$ cat src/rtl/ex_stage.sv
// MIPS execute stage: combinational ALU, branch-target adder and a
// 32-iteration HI/LO multiply/divide unit with a stall back to the front end.
module ex_stage (
    input  logic        clk,
    input  logic        reset,
    input  logic        Valid_ID,
    input  logic [31:0] PC_plus4_ID,
    input  logic [31:0] Read_Data_1_ID,
    input  logic [31:0] Read_Data_2_ID,
    input  logic [31:0] Sign_ext_ID,
    input  logic [4:0]  Rt_ID,
    input  logic [4:0]  Rd_ID,
    input  logic        RegDst_ID,
    input  logic        ALUSrc_ID,
    input  logic [1:0]  ALUOp_ID,
    input  logic        RegWrite_ID,
    output logic [31:0] ALU_result_EX,
    output logic        Zero_EX,
    output logic [31:0] PC_next_EX,
    output logic [4:0]  Write_register_EX,
    output logic        RegWrite_EX,
    output logic        Stall_EX,
    output logic        Busy_EX
);
    typedef enum logic {S_IDLE, S_BUSY} state_t;

    state_t      state_q, state_d;
    logic [4:0]  cnt_q, cnt_d;
    logic [31:0] hi_q, hi_d, lo_q, lo_d;
    logic [31:0] wh_q, wh_d, wl_q, wl_d;     // working high/low halves
    logic [31:0] dvs_q, dvs_d, dvd_q, dvd_d;
    logic        is_div_q, is_div_d, neg_q, neg_d, neg_r_q, neg_r_d, dz_q, dz_d;

    logic [31:0] a, b, op_b;
    logic [5:0]  funct;
    logic [4:0]  shamt;
    logic        rtype, hilo_op, muldiv_op, mthi, mtlo, issue;
    logic        sgn, a_neg, b_neg;
    logic [31:0] alu_res;
    logic [32:0] sum33, rem33;
    logic [31:0] diff, step_hi, step_lo, q_fin, r_fin;
    logic        ge;
    logic [63:0] prod;

    assign a         = Read_Data_1_ID;
    assign b         = Read_Data_2_ID;
    assign op_b      = ALUSrc_ID ? Sign_ext_ID : b;
    assign funct     = Sign_ext_ID[5:0];
    assign shamt     = Sign_ext_ID[10:6];
    assign rtype     = Valid_ID && (ALUOp_ID == 2'b10);
    assign muldiv_op = rtype && (funct[5:2] == 4'b0110);
    assign hilo_op   = rtype && ((funct[5:2] == 4'b0100) || muldiv_op);
    assign mthi      = rtype && (funct == 6'b010001);
    assign mtlo      = rtype && (funct == 6'b010011);

    assign Busy_EX   = (state_q == S_BUSY);
    assign Stall_EX  = hilo_op && Busy_EX && !reset;
    assign issue     = muldiv_op && !Stall_EX && (state_q == S_IDLE);

    always_comb begin
        alu_res = a + op_b;
        if (ALUOp_ID == 2'b01) begin
            alu_res = a - op_b;
        end else if (ALUOp_ID == 2'b10) begin
            case (funct)
                6'b100000, 6'b100001: alu_res = a + op_b;
                6'b100010, 6'b100011: alu_res = a - op_b;
                6'b100100: alu_res = a & op_b;
                6'b100101: alu_res = a | op_b;
                6'b100110: alu_res = a ^ op_b;
                6'b100111: alu_res = ~(a | op_b);
                6'b101010: alu_res = {31'd0, $signed(a) < $signed(op_b)};
                6'b101011: alu_res = {31'd0, a < op_b};
                6'b000000: alu_res = op_b << shamt;
                6'b000010: alu_res = op_b >> shamt;
                6'b000011: alu_res = $signed(op_b) >>> shamt;
                6'b010000: alu_res = hi_q;
                6'b010010: alu_res = lo_q;
                default:   alu_res = 32'd0;
            endcase
        end
    end

    assign ALU_result_EX     = alu_res;
    assign Zero_EX           = (alu_res == 32'd0);
    assign PC_next_EX        = PC_plus4_ID + (Sign_ext_ID << 2);
    assign Write_register_EX = RegDst_ID ? Rd_ID : Rt_ID;
    assign RegWrite_EX       = RegWrite_ID && Valid_ID && !Stall_EX && !(mthi || mtlo || muldiv_op);

    // One iteration: shift-add multiply or restoring divide on magnitudes
    always_comb begin
        sum33 = {1'b0, wh_q} + (wl_q[0] ? {1'b0, dvs_q} : 33'd0);
        rem33 = {wh_q, wl_q[31]};
        ge    = rem33 >= {1'b0, dvs_q};
        diff  = rem33[31:0] - dvs_q;
        if (is_div_q) begin
            step_hi = ge ? diff : rem33[31:0];
            step_lo = {wl_q[30:0], ge};
        end else begin
            step_hi = sum33[32:1];
            step_lo = {sum33[0], wl_q[31:1]};
        end
        prod  = neg_q ? -{step_hi, step_lo} : {step_hi, step_lo};
        q_fin = neg_q ? -step_lo : step_lo;
        r_fin = neg_r_q ? -step_hi : step_hi;
    end

    assign sgn   = !funct[0];
    assign a_neg = sgn && a[31];
    assign b_neg = sgn && b[31];

    always_comb begin
        state_d  = state_q;
        cnt_d    = cnt_q;
        hi_d     = hi_q;
        lo_d     = lo_q;
        wh_d     = wh_q;
        wl_d     = wl_q;
        dvs_d    = dvs_q;
        dvd_d    = dvd_q;
        is_div_d = is_div_q;
        neg_d    = neg_q;
        neg_r_d  = neg_r_q;
        dz_d     = dz_q;
        case (state_q)
            S_IDLE: begin
                if (mthi) hi_d = a;
                if (mtlo) lo_d = a;
                if (issue) begin
                    state_d  = S_BUSY;
                    cnt_d    = 5'd0;
                    wh_d     = 32'd0;
                    wl_d     = a_neg ? -a : a;
                    dvs_d    = b_neg ? -b : b;
                    dvd_d    = a;
                    is_div_d = funct[1];
                    neg_d    = a_neg ^ b_neg;
                    neg_r_d  = a_neg;
                    dz_d     = funct[1] && (b == 32'd0);
                end
            end
            S_BUSY: begin
                cnt_d = cnt_q + 5'd1;
                wh_d  = step_hi;
                wl_d  = step_lo;
                if (cnt_q == 5'd31) begin
                    state_d = S_IDLE;
                    if (!is_div_q) begin
                        hi_d = prod[63:32];
                        lo_d = prod[31:0];
                    end else if (dz_q) begin
                        hi_d = dvd_q;
                        lo_d = 32'hFFFF_FFFF;
                    end else begin
                        hi_d = r_fin;
                        lo_d = q_fin;
                    end
                end
            end
            default: state_d = S_IDLE;
        endcase
    end

    always_ff @(posedge clk) begin
        if (reset) begin
            state_q  <= S_IDLE;
            cnt_q    <= 5'd0;
            hi_q     <= 32'd0;
            lo_q     <= 32'd0;
            wh_q     <= 32'd0;
            wl_q     <= 32'd0;
            dvs_q    <= 32'd0;
            dvd_q    <= 32'd0;
            is_div_q <= 1'b0;
            neg_q    <= 1'b0;
            neg_r_q  <= 1'b0;
            dz_q     <= 1'b0;
        end else begin
            state_q  <= state_d;
            cnt_q    <= cnt_d;
            hi_q     <= hi_d;
            lo_q     <= lo_d;
            wh_q     <= wh_d;
            wl_q     <= wl_d;
            dvs_q    <= dvs_d;
            dvd_q    <= dvd_d;
            is_div_q <= is_div_d;
            neg_q    <= neg_d;
            neg_r_q  <= neg_r_d;
            dz_q     <= dz_d;
        end
    end
endmodule

$ cat config.mk
export PLATFORM = ihp-sg13g2
export DESIGN_NAME = ex_stage
export DESIGN_NICKNAME = d
export VERILOG_FILES = /design/src/rtl/ex_stage.sv
export SDC_FILE = /design/constraint.sdc
export NUM_CORES = 2
export LEC_CHECK = 0
export BUFFER_PORTS_ARGS = -buffer_cell sg13g2_buf_2
export CAP_MARGIN = 0
export CORE_UTILIZATION = 45
export CTS_BUF_LIST = sg13g2_buf_8 sg13g2_buf_16
export DETAILED_ROUTE_END_ITERATION = 10
export SLEW_MARGIN = 20
export SYNTH_ARGS = -nofsm -noshare
export SYNTH_HDL_FRONTEND = slang
export SYNTH_SLANG_ARGS = --single-unit
$ cat constraint.sdc
create_clock -name clk -period 4.9 [get_ports clk]
set_input_delay 0.735 -clock clk [delete_from_list [all_inputs] [get_ports clk]]
set_output_delay 0.735 -clock clk [all_outputs]
set_load 0.02 [all_outputs]
# ---- Word level (Yosys, flattened, before mapping)
# Cells that the tools add are included.
dict set report word_totals {
  reg_bits 202
  out_inout_bits 73
}
dict set report op_classes {
  add_sub_neg 11
  order_cmp 3
  n_eq_ne 25
  shifts 3
  mux 33
  bitwise_logic 6
  reduce_logical 30
}
# op n
set op_table {}
lappend op_table {{$mux W32} 21}
lappend op_table {{$pmux W32 S13} 1}
lappend op_table {{$pmux W32 S2} 4}
lappend op_table {{$neg A32 Y32} 4}
lappend op_table {{$add A32 B32 Y32} 2}
lappend op_table {{$logic_not A32 Y1} 2}
lappend op_table {{$lt A32 B32 Y1} 2}
lappend op_table {{$mux W64} 1}
lappend op_table {{$neg A64 Y64} 1}
lappend op_table {{$sub A32 B32 Y32} 2}
lappend op_table {{$eq A6 B6 Y1 const B} 10}
lappend op_table {{$add A32 B32 Y33} 1}
lappend op_table {{$ge A33 B32 Y1} 1}
lappend op_table {{$and A32 B32 Y32} 1}
lappend op_table {{$not A32 Y32} 1}
lappend op_table {{$or A32 B32 Y32} 1}
lappend op_table {{$shl A32 B5 Y32} 1}
lappend op_table {{$shr A32 B5 Y32} 1}
lappend op_table {{$sshr A32 B5 Y32} 1}
lappend op_table {{$xor A32 B32 Y32} 1}
lappend op_table {{$eq A6 B5 Y1 const B} 4}
lappend op_table {{$logic_and A1 B1 Y1} 15}
lappend op_table {{$eq A6 B2 Y1 const B} 2}
lappend op_table {{$mux W5} 2}
lappend op_table {{other kinds (17)} 29}

# ---- Longest topological paths before layout
dict set report depth {
  depth_word 12
  depth_mapped 30
  ltp_nobuf 19
}

# ---- Worst setup path after synthesis
# OpenSTA, ideal clock, no wires.
dict set report synth_timing {
  path_kind {input to output}
  from {input Sign_ext_ID[6]}
  to {output Zero_EX}
  t_arrival_ns 3.796
  required_ns 4.165
  path_slack_ns 0.369
  cell_stages 17
  path_cell_list {buf_1 -> buf_1 -> buf_1 -> buf_2 -> buf_1 -> mux4_1 -> mux2_1 -> mux2_1 -> a221oi_1 -> a21o_1 -> o21ai_1 -> o21ai_1 -> o21ai_1 -> nor4_1 -> nand4_1 -> nor4_1 -> and4_1}
}
dict set report synth_via {
  word_cells_on_any_way 16
  cone_classes {add/sub: 2; order compare: 2; shift: 3; mux: 4; bitwise: 4; reduce/logical: 1}
}
# item line_no
set synth_lines {}
lappend synth_lines {{start: declaration} 10} ;# input logic [31:0] Sign_ext_ID,
lappend synth_lines {{$mux W32} 47} ;# assign op_b = ALUSrc_ID ? Sign_ext_ID : b;
lappend synth_lines {{$sub A32 B32 Y32 (tied with other cells)} {63, 67}}
lappend synth_lines {{$pmux W32 S13} 65} ;# case (funct)
lappend synth_lines {{$mux W32} 64} ;# end else if (ALUOp_ID == 2'b10) begin
lappend synth_lines {{$mux W32 *} 62} ;# if (ALUOp_ID == 2'b01) begin
lappend synth_lines {{net ALU_result_EX[22]} 17} ;# output logic [31:0] ALU_result_EX,
lappend synth_lines {{$logic_not A32 Y1 *} 85} ;# assign Zero_EX = (alu_res == 32'd0);
lappend synth_lines {{end: declaration} 18} ;# output logic Zero_EX,
# The timed path passes the listed nets; every way through them passes the cells marked *.

# ---- Worst setup path in the final report
dict set report layout_timing {
  from {input Read_Data_2_ID[0]}
  to {output Zero_EX}
}
dict set report layout_via {
  elab_chain_cells 7
  word_cells_on_any_way 16
  cone_classes {add/sub: 2; order compare: 2; shift: 3; mux: 4; bitwise: 4; reduce/logical: 1}
}
# item line_no
set layout_rtl {}
lappend layout_rtl {{start: declaration} 9} ;# input logic [31:0] Read_Data_2_ID,
lappend layout_rtl {{$mux W32 *} 47}
lappend layout_rtl {{branches (longest 4 deep; another with $sub A32 B32 Y32)} --}
lappend layout_rtl {{$mux W32 *} 62}
lappend layout_rtl {{$logic_not A32 Y1 *} 85}
# Mark *: on every way between the ends.

==> flow_summary.ini <==
[power_and_ir_drop]
powerDensity_nw_per_um2 = 90.51
power.clock.fraction = 0.294
seqPwrFrac = 0.420
p_sw_frac = 0.2843
internal_power_mw = 3.822
combPwrFrac = 0.287
power.net_switching_mw = 1.520
p_leak_nw = 4081
p_total_mw = 5.346
peakVddDrop_v = 0.004047

[timing]
finClkSkew_ps = 13.19
layout_setup_ws_ps = 164.5
drv_slew = 0
timing.fmax_mhz = 211.2
max-slew-margin-rel = 0.7537
final.min_clock_period_ps = 4735
hold_violations = 0
drv_fanout = 0
finalSetupViolCount = 0
fin_crit_sh = 0.9664
tightest_slew_ps = 617.5
grt_setup_unrepaired = true

[final_layout]
post-route-util = 0.4861
antennaDiodeCount = 0
nets = 5235
instances_no_fill = 5090
drive_above_1_share = 0.06896
area_delta_synth_final_pct = 7.247

[routing]
vias = 35180
wire_per_inst_microns = 34.73
wl_metal4_microns = 19770
route.top_layer_used = Metal5
ant_nets = 0
drc = 0
metal2_length_microns = 75990
wl_metal3_microns = 80130
dr.pass1.iters = 6
finalWirelength_microns = 176800
post_drt_via_cell_ratio = 6.912
drt_iter0_markers = 3136

[setup_path]
crit_top_cell = a221oi_1
worstSetupPathType = in2out
crit_end = Zero_EX
cp.depth = 21
slowest_delay_ps = 250
crit_fanout = 7
critPathArrivalTime_ps = 4000
crit_start = Read_Data_2_ID[0]
slowest_stage = a221oi_1
regToRegSetupSlack_ps = 540
ff2ff_path_depth = 21
cp_num_buf_inv = 2
critPathCaptureType = output port
start_kind = input pin
path_delay_family = compound AO/OA/AOI/OAI gates
rr_startpoint = wl_q[31]$_SDFFE_PP0P_
cp.required_ps = 4160
cp_cell_sequence = buf_2, mux2_1, and2_1, a221oi_1, o21ai_1, a221oi_1, or3_1, o21ai_1, nand2_2, a221oi_1, or4_1, a221oi_1, a21o_1, o21ai_1, nor2b_1, mux2_1, a221oi_1, nand4_1, nor4_1, and4_1, buf_8
r2r-end = hi_q[25]$_SDFFE_PP0P_

[clocking]
clk_latency_ps = 270
cts-root-buf = buf_16
htree_levels = 2
cts-buffers-inserted = 31
cts_sinks = 202
clkSlewWorstSetupHoldPaths_ps = 30
clk_path_buf_depth = 3
cts_tree = built
holdBufCountCts = 0

[grt]
grt_max_degree = 9
grt_pass1_vias = 33077
track_usage = 0.1491
grt.overflow.total = 0
grt_pass1_wl_microns = 253300
antenna_found_initial = 0

[die]
core_area_sq_um = 121500
die_w_microns = 384.9
tap_cells = 0
die_area_sq_um = 148100
pin_count = 219
core.rowCount = 92
die_h_microns = 384.9
initial_core_util = 0.4532

[place]
place_ws_ps = 20.94
dp_hpwl_microns = 150200
gp_congestion = 0.6526
place.port_buffers = 214
dpl.cell_count = 5039

[yosys]
yosysSeqAreaShare = 0.1797
ys_ff_latch = 202
synth_cells = 4708
ys_types = 41
ys_warn_count = 1
synth_flop_cell = dfrbpq_1
avgSynthCellArea_sq_um = 11.70
syn_area_sq_um = 55080

[worst_hold_path]
min_path_type = reg2reg

[outcome]
status = finished, final reports clean

[flow_run]
cap_violations = 0
## cell families after synthesis
kind of cell,after synthesis,synth area share
buf+inv,833,0.1192
flops,202,0.1797
xor+xnor,392,0.1033
mux,206,0.09179
other cells,1,0.0001318
compound gates,1165,0.2121
simple gates,1909,0.2938
## worst min path at each step
stage / endpoint / start / slack [ps] / cells after the start
finish: dvd_q[23]$_SDFFE_PP0P_ / dvd_q[23]$_SDFFE_PP0P_ / 300 / 2
global route: dvd_q[30]$_SDFFE_PP0P_ / dvd_q[30]$_SDFFE_PP0P_ / 310 / 2
CTS: dvd_q[23]$_SDFFE_PP0P_ / dvd_q[23]$_SDFFE_PP0P_ / 300 / 2
detailed placement: dvd_q[23]$_SDFFE_PP0P_ / dvd_q[23]$_SDFFE_PP0P_ / 290 / 2
global placement: lo_q[29]$_SDFFE_PP0P_ / lo_q[29]$_SDFFE_PP0P_ / 290 / 2
floorplan: hi_q[20]$_SDFFE_PP0P_ / hi_q[20]$_SDFFE_PP0P_ / 270 / 2
## state kept, by name, indices dropped and copies added, names as in the netlist
name,cells
dvd_q,32
wl_q,32
dvs_q,32
is_div_q,1
hi_q,32
wh_q,32
neg_r_q,1
cnt_q,5
Busy_EX,1
dz_q,1
neg_q,1
lo_q,32
## per-stage QoR
step / instance area, sq um / hold WS (ps) / setup TNS, ps
finish: 59070 / 297.3 / 0
global route: 59070 / 311.2 / -26.85
CTS: 58730 / 297.8 / 0
detailed placement: 57180 / 290.4 / 0
global placement: 57180 / 287.7 / 0
floorplan: 56540 / 267.6 / 0
## final cells by class
cell class,count,area (sq um)
multi-input combinational,3672,38710
clock buffer,34,1542
tie,202,1466
sequential,202,9896
timing repair buffer,829,6630
fill,7763,62450
inverter,151,825.6
## cell usage in the layout (no fill, tap or decap), drive strengths merged, types with 54 or more instances in the layout
cell	n
nor2	542
nor4	56
a22oi	146
xor2	110
o21ai	417
mux4	66
nand2	541
dfrbpq	202
nor3	174
nand2b	101
tiehi	202
nor2b	61
a21o	59
a21oi	430
a221oi	113
mux2	140
xnor2	282
buf	863
and2	86
nand3	127
inv	151
or2	54
## power groups by stage
stage               sequential [mW]  clock [mW]  combinational, mW
floorplan                      2.26           0               1.01
global placement               2.26           0               1.46
detailed placement             2.26           0               1.46
CTS                            2.24        1.56               1.47
global route                   2.24        1.63               1.63
finish                         2.24        1.57               1.53
## worst register-to-register path, delay by kind of cell, from the launching register on
| family | cells | stage delay [ps] |
|---|---|---|
| XOR/XNOR | 1 | 110 |
| buffers and inverters | 2 | 390 |
| AND/OR/NAND/NOR | 10 | 1940 |
| multiplexers | 1 | 180 |
| flip-flops | 1 | 280 |
| AO/OA/AOI/OAI | 7 | 1330 |
## per-layer routing
layer / track usage / vias to the layer above
Metal1: - / 16769
Metal2: 0.3350 / 16448
Metal3: 0.2421 / 1896
Metal4: 0.02830 / 67
Metal5: 0.001586 / -
## timing repair
| item | in CTS | in global routing |
|---|---|---|
| setup buffers | 0 | 17 |
| pin swaps | 0 | 23 |
| endpoints found under the setup margin | 1 | 3 |
| gates resized for setup | 1 | 47 |
## synthesized netlist by cell type (54+ instances only)
cell type | count | area share
inv_1 | 149 | 0.015
xnor2_1 | 282 | 0.074
a21o_1 | 59 | 0.014
mux2_1 | 140 | 0.046
a21oi_1 | 426 | 0.070
nand3_1 | 127 | 0.021
nor3_1 | 168 | 0.028
a22oi_1 | 146 | 0.029
nand2_1 | 536 | 0.071
nand2b_1 | 96 | 0.016
buf_2 | 113 | 0.019
buf_1 | 515 | 0.068
dfrbpq_1 | 202 | 0.18
and2_1 | 86 | 0.014
nor2b_1 | 60 | 0.0099
or2_1 | 54 | 0.0089
mux4_1 | 66 | 0.046
a221oi_1 | 113 | 0.030
xor2_1 | 110 | 0.029
nor2_1 | 540 | 0.071
o21ai_1 | 417 | 0.069
Power figures use the tool's default switching activity.
